[config.mk]
export PLATFORM = asap7
export DESIGN_NAME = cb_register_file
export DESIGN_NICKNAME = d
export VERILOG_FILES = /design/src/rtl/cb_register_file.sv
export SDC_FILE = /design/constraint.sdc
export NUM_CORES = 1
export LEC_CHECK = 0
export ABC_AREA = 1
export BUFFER_PORTS_ARGS = -buffer_cell BUFx3_ASAP7_75t_R
export CORE_AREA = 1 1 13.9 16.7
export CORNER = TC
export CTS_BUF_LIST = BUFx2_ASAP7_75t_R
export DETAILED_ROUTE_END_ITERATION = 10
export DIE_AREA = 0 0 14.9 17.7
export HOLD_SLACK_MARGIN = 8.0
export REMOVE_ABC_BUFFERS = 1
export SYNTH_ARGS = -nofsm -noshare
export SYNTH_HDL_FRONTEND = slang
export SYNTH_SLANG_ARGS = --single-unit
[constraint.sdc]
# times in ps, capacitances in fF
create_clock -name clk -period 320 [get_ports clk]
set_input_delay 16 -clock clk [delete_from_list [all_inputs] [get_ports clk]]
set_output_delay 16 -clock clk [all_outputs]
set_load 2 [all_outputs]
[src/rtl/cb_register_file.sv]
// Bank of DEPTH registers with one write port, two bypassed combinational read
// ports, and a flush sequencer that zeroes one entry per cycle while busy.
module cb_register_file #(
    parameter  int WIDTH = 8,
    parameter  int DEPTH = 4,
    localparam int AW    = $clog2(DEPTH)
) (
    input  logic             clk,
    input  logic             clear_n,
    input  logic             flush,
    input  logic             we,
    input  logic [AW-1:0]    waddr,
    input  logic [WIDTH-1:0] wdata,
    input  logic [AW-1:0]    raddr_a,
    output logic [WIDTH-1:0] rdata_a,
    input  logic [AW-1:0]    raddr_b,
    output logic [WIDTH-1:0] rdata_b,
    output logic             busy,
    output logic             wr_drop
);

    localparam logic [AW-1:0] LAST_IDX = AW'(DEPTH - 1);

    typedef enum logic {
        IDLE  = 1'b0,
        SWEEP = 1'b1
    } state_t;

    state_t           state_q, state_d;
    logic [AW-1:0]    idx_q, idx_d;
    logic             wr_drop_q, wr_drop_d;
    logic [WIDTH-1:0] regs_q [DEPTH];
    logic [WIDTH-1:0] regs_d [DEPTH];
    logic             wr_ok;

    // A write lands only when the sequencer is idle and not about to start.
    assign wr_ok = we && (state_q == IDLE) && !flush;

    always_comb begin
        state_d   = state_q;
        idx_d     = idx_q;
        regs_d    = regs_q;
        wr_drop_d = we && !wr_ok;

        case (state_q)
            IDLE: begin
                if (flush) begin
                    state_d = SWEEP;
                    idx_d   = '0;
                end
            end
            SWEEP: begin
                regs_d[idx_q] = '0;
                if (idx_q == LAST_IDX) begin
                    state_d = IDLE;
                    idx_d   = '0;
                end else begin
                    idx_d = idx_q + 1'b1;
                end
            end
            default: begin
                state_d = IDLE;
                idx_d   = '0;
            end
        endcase

        if (wr_ok) begin
            regs_d[waddr] = wdata;
        end
    end

    always_ff @(posedge clk or negedge clear_n) begin
        if (!clear_n) begin
            state_q   <= IDLE;
            idx_q     <= '0;
            wr_drop_q <= 1'b0;
            for (int i = 0; i < DEPTH; i++) begin
                regs_q[i] <= '0;
            end
        end else begin
            state_q   <= state_d;
            idx_q     <= idx_d;
            wr_drop_q <= wr_drop_d;
            regs_q    <= regs_d;
        end
    end

    // Bypass only forwards writes that will actually commit at this edge.
    assign rdata_a = (wr_ok && (waddr == raddr_a)) ? wdata : regs_q[raddr_a];
    assign rdata_b = (wr_ok && (waddr == raddr_b)) ? wdata : regs_q[raddr_b];

    assign busy    = (state_q == SWEEP);
    assign wr_drop = wr_drop_q;

endmodule

**Word level (Yosys, flattened, before mapping)**

Index checks and enable logic that the tools add are counted.

- Bits in latches: 0
- Output and inout bits: 18
- Memory bits (read-only): 0
- Memory bits (writable): 0
- Logic and storage cells: 55
- Bits of input ports: 18
- Memories kept: 0
- Flip-flop bits (word level): 36

- Multiply operators: 0
- Add/subtract/negate cells: 1
- $lt $le $gt $ge: 6
- Bitwise operators: 7
- Shift-type cells: 0
- Multiplexer cells: 21
- Divide/modulo/power cells: 0
- Eq/ne operators: 4
- Reduce and logical (&&, ||, !) cells: 9

Operators with widths:

| operator | number |
|---|---|
| 32-bit 2-to-1 mux | 2 |
| 8-bit 2-to-1 mux | 8 |
| 32-bit AND | 1 |
| 8-bit binary-select mux with 2-bit select | 2 |
| 32-bit bitwise mux | 1 |
| 8-bit demux with 2-bit select | 2 |
| 32-bit NOT | 1 |
| 3-bit >= comparator (second input constant) | 4 |
| 2-bit NOT with 3-bit output | 4 |
| 1-bit logical AND | 7 |
| 3-bit by 1-bit less-than comparator with 1-bit output (second input constant) | 2 |
| 2-bit equality test | 2 |
| 2-bit 2-to-1 mux | 2 |
| 2-bit one-hot mux with 2 select lines | 1 |
| 2-bit by 1-bit adder with 2-bit output (second input constant) | 1 |
| 2-bit equality test (second input constant) | 1 |
| 1-bit zero test | 2 |
| 1-bit 2-to-1 mux | 2 |
| 2-bit != test (second input constant) | 1 |
| 1-bit one-hot mux with 2 select lines | 1 |
| 1-bit NOT | 1 |

**Depth between registers and ports, before layout**

Gate-level depths: netlist (run 1).

- Depth in word-level cells: 10
- Depth in mapped cells: 8
- Mapped depth without buffers: 6

**Least setup slack after synthesis (run 1)**

OpenSTA, ideal clock, no wires.

- Kind: flip-flop to flip-flop
- From: register idx_q[0]
- To: register regs_q[11] (netlist name)
- Path buffers: 1
- Arrival time: 200.6 ps
- Period minus slack after synthesis: 226.3 ps
- Stages on the path, launching flop included: 7
- Required time: 294.3 ps
- Setup slack: 93.7 ps
- Library setup time: 25.7 ps
- Cells stage by stage: DFFASRHQNx1 INVx1 NOR2x1 BUFx3 AOI21x1 OAI21x1 OAI21x1

RTL lines:

| item | line | source |
|---|---|---|
| from (decl) | 30 | `logic [AW-1:0] idx_q, idx_d;` |
| from (signal assigned) | 82 | `idx_q <= idx_d;` |
| to (signal assigned) | 84 | `regs_q <= regs_d;` |
| to (decl) | 32 | `logic [WIDTH-1:0] regs_q [DEPTH];` |

**Worst setup path after layout (run 1)**

- From: register state_q, in the netlist busy
- To: output port rdata_b[2]

- Longest elaborated chain between the ends: 5

Ends and longest elaborated chain:

| item | line | source |
|---|---|---|
| from (decl) | 29 | `state_t state_q, state_d;` |
| from (signal assigned) | 81 | `state_q <= state_d;` |
| 1-bit NOT | n/a |  |
| 1-bit logical AND (2 in series) | 37 | `assign wr_ok = we && (state_q == IDLE) && !flush;` |
| 1-bit logical AND | 90 | `assign rdata_b = (wr_ok && (waddr == raddr_b)) ? wdata : regs_q[raddr_b];` |
| 8-bit 2-to-1 mux | 90 |  |
| to (decl) | 17 | `output logic [WIDTH-1:0] rdata_b,` |

No other way between the ends.

==> results of run 1 <==
timing repair:
item,CTS,global route
hold endpoints to repair,68,0
endpoints found under the setup margin,16,16
pin swaps,1,0
hold buffers,23,0
setup buffers,3,1
cell families after synthesis:
kind of cell	Yosys count
flip-flops	36
XOR/XNOR	8
AO/OA/AOI/OAI	109
buffers and inverters	41
other	1
AND/OR/NAND/NOR	168
worst min-delay path by stage:
stage	from	end	slack (ps)	cells past startpoint
CTS	we	wr_drop	13	4
global placement	clear_n	regs_q[27]	37	1
detailed placement	clear_n	regs_q[27]	37	1
global route	we	wr_drop	11	4
floorplan	clear_n	busy	-5	0
finish	wdata[5]	regs_q[29]	16	5
metrics by stage:
stage | TNS [ps] | power (uW) | area, um^2
5_1_grt | 0 | 586 | 57.3
4_1_cts | 0 | 564 | 57.2
3_3_place_gp | 0 | 485 | 54.6
3_5_place_dp | 0 | 489 | 54.6
6_report | 0 | 561 | 57.3
2_1_floorplan | -110 | 407 | 47.5
registers in the layout (all words and copies together) (netlist names):
name / count
regs_q: 32
idx_q: 2
wr_drop: 1
busy: 1
synthesized netlist by cell type:
cell         number
BUFx12f           2
OR3x1             8
NAND2x1           1
BUFx6f            7
NAND2x2           4
TIEHIx1           1
INVx3             1
NOR2x1          120
OAI21x1          64
NOR3x2            2
NOR3x1           16
XOR2x2            4
NOR2x2            5
NAND3x2           3
AND2x2            9
XNOR2x2           4
OAI22x1           8
INVx1            11
OA21x2            1
INVx6             1
BUFx4f            4
AO21x1           11
AOI21x1          25
INVx2             6
BUFx3             9
DFFASRHQNx1      36
power by group:
group          leakage, uW  switching, uW  total (uW)  internal [uW]
clock             0.000563           47.2        68.5           21.3
combinational       0.0317            187         300            113
sequential         0.00534           48.8         193            144
total               0.0376            283         561            278
layer usage:
metal | up-vias | routed length (um) | track usage (%)
M6 | 0 | 0 | 0
M3 | 110 | 615 | 12.1
M2 | 1956 | 416 | 11.0
M1 | 1329 | - | -
M7 | - | 0 | 0
M4 | 33 | 42 | 0.548
M5 | 0 | 41 | 1.83
cells in the final DEF, fill, tap and decap left out, drive strengths merged:
master,synthesis,routed
BUF,22,75
NAND3,3,3
AO21,11,11
NAND2,5,5
AND2,9,9
OAI22,8,8
TIEHI,1,36
NOR2,125,125
DFFASRHQN,36,36
XOR2,4,4
OAI21,64,64
XNOR2,4,4
AOI21,25,25
INV,19,21
OR3,8,8
NOR3,18,18
OA21,1,1
critical path, cell delays in order, from the launching register on:
cell	delay (ps)
DFFASRHQNx1	81
NAND3x2	25
BUFx6f	27
BUFx6f	27
NOR3x1	25
NOR2x1	14
BUFx3	20
layout make-up:
class,instances,area (um^2)
Clock buffer,6,0.437
Tie cell,36,1.57
Fill cell,930,141
Sequential cell,36,13.6
Multi-Input combinational cell,285,31.3
Inverter,19,1.02
Clock inverter,2,0.146
Timing Repair Buffer,69,5.82
Tap cell,114,3.32
==> impl_results.md, run 1 <==
* Critical-path maximum fanout at 14
* CTS HTree Levels at 2
* Status: finished clean
* Leak Pwr at 0.0376 uW
* I/O Buffers at 35
* Seq cells post-synth at 36
* Routed WL per cell at 1.97 um
* CP arrival at 285 ps
* Worst r2r dst: regs_q[31]
* Net count, final at 470
* Post-cts resize count at 0
* Post-Place Setup Slack at 41.9 ps
* Crit. Startpoint: busy
* Final WS setup at 18.7 ps
* Yosys warns at 1
* Worst r2r path cells at 6
* Post-synthesis xor/xnor area fraction at 2.63%
* Compound-Gate Fraction of Synth Area at 25.8%
* CTS Buf Count at 5
* Fin. Hold Viols at 0
* Vias at 3428
* Leading area contributor after synthesis: DFFASRHQNx1
* Cell at the root of the clock tree: BUFx2
* F_max at 3320 MHz
* Top post-synthesis cells by area: DFFASRHQNx1 (28%), NOR2x1 (22%), OAI21x1 (15%)
* Share of cells above drive strength 1 at 25.8%
* Min Hold Slack at 15.9 ps
* DR vias/cell at 6.05
* CP Data Required Time at 304 ps
* Worst r2r src: busy
* First-pass GRT wire length at 1.80 mm
* Chip height at 17.7 um
* Finished Layout Cells at 567
* Cell Count Post-Placement at 532
* Drt pass-1 iters at 3
* Layout Skew at 4.94 ps
* # IOs at 36
* Reg2reg setup slack at 46 ps
* Class of the worst hold path: input pin to register
* Clock Sinks at 36
* Total track usage at 5.32%
* Final Cycle Share at 94.1%
* Fin crit period at 301 ps
* DRT Wirelength at 1.12 mm
* Largest family of logic cells by synthesized area: simple AND/OR/NAND/NOR gates
* Synth Cell Area at 48.8 um^2
* Largest net degree at the start of global routing at 37
* Clk buf depth at 2
* Die Width at 14.9 um
* Syn avg cell area at 0.134 um^2
* Routability cong. at 0.513
* Max rail drop VDD at 2.24 mV
* Setup violators final at 0
* Die area at 264 um^2
* Startpoint types: register
* GR Overflow Total at 0
* Yosys top cell area share at 28.0%
* Max-cap violation count at 0
* Synth unique cells at 26
* Synthesis-to-layout area growth at 17.3%
* Antenna Nets Post-Route at 0
* Remaining DRCs at 0
* Post-Route Utilization at 29.0%
* Simple-Gate Fraction of Synth Area at 35.7%
* Setup repair after global routing missed its margin: false
* CP endpoint kind: output pin
* Slew HR at 47.6%
* Row cnt at 57
* Initial DRC count at 32
* Adder-Cell Fraction of Synth Area at 0%
* CTS tree: done
* PwrDens at 9800 nW/um^2
* Sequential share of the synthesized area at 28.0%
* Inserted Diodes at 0
* CP Class: register to output pin
* Number of global-route vias before repair at 3389
* Core ar. at 198 um^2
* Initial core utilization at 24.7%
* Critical Path Sink: rdata_b[2]
* Later-pin clock latency in the skew report at 54 ps
* Worst-path clk slew at 39 ps
* Max Slew Vio Count at 0
* Dpl hpwl at 847 um
* Post-Synthesis Cells at 363
* Least-Margin Pin Slew at 168 ps
No activity file was read; power rests on OpenSTA's default activity.
==> run 2, diff against run 1 <==
--- a/config.mk
+++ b/config.mk
@@ -7,11 +7,12 @@
 export LEC_CHECK = 0
 export ABC_AREA = 1
 export BUFFER_PORTS_ARGS = -buffer_cell BUFx3_ASAP7_75t_R
-export CORE_AREA = 1 1 13.9 16.7
+export CORE_AREA = 1 1 11.5 13.8
 export CORNER = TC
 export CTS_BUF_LIST = BUFx2_ASAP7_75t_R
+export CTS_CLUSTER_SIZE = 12
 export DETAILED_ROUTE_END_ITERATION = 10
-export DIE_AREA = 0 0 14.9 17.7
+export DIE_AREA = 0 0 12.5 14.8
 export HOLD_SLACK_MARGIN = 8.0
 export REMOVE_ABC_BUFFERS = 1
 export SYNTH_ARGS = -nofsm -noshare
==> impl_results.md, run 2 (synthesized netlist as in run 1, its figures left out) <==
* Largest register FFs at 32
* Max rail drop VDD at 2.88 mV
* Biggest regs: regs_q (32), idx_q (2)
* Placed Area at 53.9 um^2
* Setup violators final at 0
* Final Instance Area at 56.2 um^2
* Worst r2r dst: regs_q[18]
* Fill cell count at 683
* Int Pwr at 276 uW
* Largest net degree at the start of global routing at 37
* First-pass GRT wire length at 1.72 mm
* Slew HR at 45.6%
* Class of the worst hold path: input pin to async pin
* PwrDens at 9930 nW/um^2
* Cell at the root of the clock tree: BUFx2
* Max-cap violation count at 0
* Initial DRC count at 40
* Clock Sinks at 36
* Core ar. at 132 um^2
* # IOs at 36
* GR Overflow Total at 0
* Max Slew Vio Count at 0
* Die area at 185 um^2
* Reg2reg setup slack at 46 ps
* Critical-path maximum fanout at 23
* I/O Buffers at 35
* Clk buf depth at 2
* Finished Layout Cells at 543
* Final Cycle Share at 95.4%
* Post-Place Setup Slack at 34.8 ps
* Layout Skew at 4.58 ps
* Final WS setup at 14.9 ps
* Total power at 558 uW
* Total track usage at 7.39%
* Cell Count Post-Placement at 511
* Seq. cell area at 13.6 um^2
* Vias at 3463
* Worst-path clk slew at 36 ps
* CTS tree: done
* Setup repair after global routing missed its margin: false
* Drt pass-1 iters at 3
* Die Width at 12.5 um
* DR vias/cell at 6.38
* Final setup TNS at 0 ps
* CP Data Required Time at 304 ps
* Chip height at 14.8 um
* Area occupied by multi-input gates at 31.3 um^2
* Leak Pwr at 0.0366 uW
* CP arrival at 289 ps
* Sw frac at 50.6%
* Row cnt at 47
* Commonest non-fill, non-tap cell in the layout: NOR2x1
* Routed WL per cell at 1.96 um
* Fin. Hold Viols at 0
* P_sw at 283 uW
* Sequential power share at 33.7%
* Status: finished clean
* Commonest non-fill, non-tap cells in the layout: NOR2x1 (120), OAI21x1 (64), BUFx3 (41)
* Antenna Nets Post-Route at 0
* Combinational power share at 54.2%
* Later-pin clock latency in the skew report at 55 ps
* Remaining DRCs at 0
* Fin crit period at 305 ps
* Share of cells above drive strength 1 at 25.2%
* Dpl hpwl at 787 um
* Synthesis-to-layout area growth at 15.2%
* CTS HTree Levels at 2
* Startpoint types: register
* Number of global-route vias before repair at 3359
* Net count, final at 466
* DRT Wirelength at 1.07 mm
* CP Class: register to output pin
* CTS Buf Count at 5
* Clock share of power at 12.1%
* Inserted Diodes at 0
* Worst r2r src: busy
* Largest Register: regs_q
* Worst r2r path cells at 6
* Least-Margin Pin Slew at 174 ps
* Initial core utilization at 36.9%
* CP endpoint kind: output pin
* F_max at 3280 MHz
* Routability cong. at 0.543
-- run 2: changes by cell type in the layout (fill, tap and decap cells not counted), sizes merged --
cell  previous run  this run
BUF             75        70
INV             21        22
-- run 2: how the worst max path moves through the flow --
stage          from         end  slack (ps)  cells after the start
3_3_place_gp   busy  rdata_a[6]          37                      5
5_1_grt        busy  rdata_b[1]           2                      5
3_5_place_dp   busy  rdata_b[1]          35                      5
4_1_cts        busy  rdata_b[1]           5                      5
6_report       busy  rdata_b[1]          15                      5
2_1_floorplan  busy  rdata_a[0]          -7                      4
-- run 2: stage by stage --
| step | util [%] | hold slack (ps) |
|---|---|---|
| after global placement | 40.7 | 37.3 |
| after floorplan | - | -5.16 |
| final | 42.5 | 13.9 |
| after global routing | 42.5 | 11.4 |
| after detailed placement | 40.7 | 36.9 |
| after CTS | 42.5 | 13.5 |
-- run 2: final cells by class --
cell class                 count  area share, %
clock buffer                   5          0.648
clock inverter                 3          0.337
inverter                      19           1.81
multi-input combinational    285           55.7
sequential                    36           24.3
tap                           94           4.87
tie                           36           2.80
timing repair buffer          65           9.62
-- run 2: routing by layer --
metal	GRT usage [%]	vias to the layer above	wire length [um]
M1	-	1322	-
M2	16.2	1974	403
M3	16.4	134	579
M4	1.08	33	50
M5	1.74	0	32
M6	0	0	0
M7	0	-	0
-- run 2: what timing repair did --
action	CTS	global route
setup buffers	1	0
gates resized for setup	1	2
setup endpoints to repair	16	9
hold buffers	23	0
endpoints found under the hold margin	70	0
-- run 2: worst max-delay path, stage by stage (launching register included) --
cell,delay [ps]
DFFASRHQNx1,78
NAND3x2,44
BUFx6f,38
NOR3x1,28
NOR2x1,15
BUFx3,20
-- run 2: power by group through the flow --
stage | combinational [uW] | sequential [uW] | clock (uW)
CTS | 303 | 188 | 69.3
finish | 302 | 188 | 67.8
global placement | 292 | 193 | 0
detailed placement | 294 | 194 | 0
floorplan | 215 | 192 | 0
global route | 318 | 191 | 73.0
==> run 3, diff against run 2 <==
==> constraint.sdc (replaced) <==
# times in ps, capacitances in fF
create_clock -name clk -period 360 [get_ports clk]
set_input_delay 18 -clock clk [delete_from_list [all_inputs] [get_ports clk]]
set_output_delay 18 -clock clk [all_outputs]
set_load 2 [all_outputs]
==> impl_results.md, run 3 (synthesized netlist as in run 1, its figures left out) <==
* Vias at 3360
* Worst r2r dst: regs_q[26]
* Fill cell count at 698
* DR vias/cell at 6.25
* Final Cycle Share at 94.1%
* Crit-path most repeated cell: NOR2x1
* Commonest non-fill, non-tap cells in the layout: NOR2x1 (120), OAI21x1 (64), DFFASRHQNx1 (36), TIEHIx1 (36), BUFx3 (36)
* Final WS setup at 21.3 ps
* CP endpoint kind: output pin
* CP Data Required Time at 342 ps
* CP arrival at 321 ps
* PwrDens at 8760 nW/um^2
* Class of the worst hold path: input pin to async pin
* Biggest regs: regs_q (32), idx_q (2)
* Largest net degree at the start of global routing at 37
* CP Cell Sequence: NAND3x2 > NOR3x2 > NOR2x1 > NOR2x1 > BUFx3
* Total track usage at 7.49%
* CTS HTree Levels at 2
* Later-pin clock latency in the skew report at 54 ps
* Inserted Diodes at 0
* Net count, final at 461
* Cell at the root of the clock tree: BUFx2
* Fin crit period at 339 ps
* Share of cells above drive strength 1 at 24.3%
* Slowest CP cell: DFFASRHQNx1
* CP Class: register to output pin
* CTS tree: done
* Die area at 185 um^2
* Commonest non-fill, non-tap cell in the layout: NOR2x1
* Final setup TNS at 0 ps
* Initial core utilization at 36.9%
* Layout Skew at 4.80 ps
* Setup violators final at 0
* Row cnt at 47
* Dpl hpwl at 785 um
* Initial DRC count at 50
* Post-Place Setup Slack at 84.6 ps
* Setup repair after global routing missed its margin: false
* Max rail drop VDD at 2.33 mV
* Reg2reg setup slack at 81 ps
* I/O Buffers at 35
* Worst r2r src: busy
* Number of global-route vias before repair at 3213
* Core ar. at 132 um^2
* Clock Sinks at 36
* Startpoint types: register
* Least-Margin Pin Slew at 170 ps
* Drt pass-1 iters at 3
* DRT Wirelength at 1.06 mm
* Antenna Nets Post-Route at 0
* # IOs at 36
* Status: finished clean
* Synthesis-to-layout area growth at 14.4%
* Fin. Hold Viols at 0
* Leak Pwr at 0.0360 uW
* First-pass GRT wire length at 1.70 mm
* GR Overflow Total at 0
* Largest register FFs at 32
* Clk buf depth at 2
* Remaining DRCs at 0
* Routed WL per cell at 1.97 um
* CTS Buf Count at 5
* Max Slew Vio Count at 0
* Largest Register: regs_q
* Routability cong. at 0.566
* Total power at 489 uW
* Max-cap violation count at 0
* Die Width at 12.5 um
* Post-Route Utilization at 42.2%
* F_max at 2950 MHz
* Worst-path clk slew at 35 ps
* Critical-path maximum fanout at 17
* Worst path max stage delay at 77 ps
* Chip height at 14.8 um
* Slew HR at 46.8%
* Worst r2r path cells at 6
==> run 3: cell types whose count changed in the layout (fill, tap and decap cells not counted), sizes merged <==
cell  before  now
INV       22   20
BUF       70   67
==> run 3: critical path: cells and delay by family (launching register included) <==
family | cells | cell delay [ps]
simple gates | 4 | 166
flops | 1 | 77
buf+inv | 1 | 21
==> run 3: cell type report <==
class | count | area, um^2 | share of cell area (%)
Clock inverter | 1 | 0.0583 | 0.104
Tie cell | 36 | 1.57 | 2.82
Multi-Input combinational cell | 285 | 31.3 | 56.1
Sequential cell | 36 | 13.6 | 24.4
Tap cell | 94 | 2.74 | 4.91
Inverter | 19 | 1.02 | 1.83
Clock buffer | 7 | 0.510 | 0.914
Timing Repair Buffer | 60 | 4.97 | 8.91
==> run 3: power breakdown <==
group          internal [uW]  total (uW)  switching [uW]
combinational           94.3         258             164
sequential               128         171            42.6
clock                   20.2        60.3            40.1
total                    242         489             247
==> run 3: how the worst max path moves through the flow <==
stage | start | to | cells past startpoint
6_report | busy | rdata_b[1] | 5
5_1_grt | busy | rdata_b[4] | 5
4_1_cts | busy | rdata_b[4] | 5
3_5_place_dp | busy | regs_q[31] | 6
3_3_place_gp | busy | regs_q[24] | 6
2_1_floorplan | busy | rdata_a[0] | 4
==> run 3: per-layer routing <==
metal  wire [um]  vias up  global-route usage, %
M2           409     1878                   16.8
M1             -     1313                      -
M5            31        0                   1.99
M6             0        0                      0
M4            53       36                   1.08
M3           567      133                   16.2
M7             0        -                      0
==> run 3: per-stage QoR <==
step | instance area, um^2 | instances | hold slack (ps)
after floorplan | 47.5 | 376 | -3.16
after global placement | 53.6 | 507 | 39.8
after detailed placement | 53.6 | 507 | 39.2
after CTS | 55.8 | 538 | 17.2
after global routing | 55.8 | 538 | 16.0
final | 55.8 | 538 | 17.7
==> run 3: repair_timing <==
action | in CTS | in global routing
gates resized for setup | 0 | 0
hold buffers | 23 | 0
setup buffers | 0 | 0
hold endpoints to repair | 63 | 0
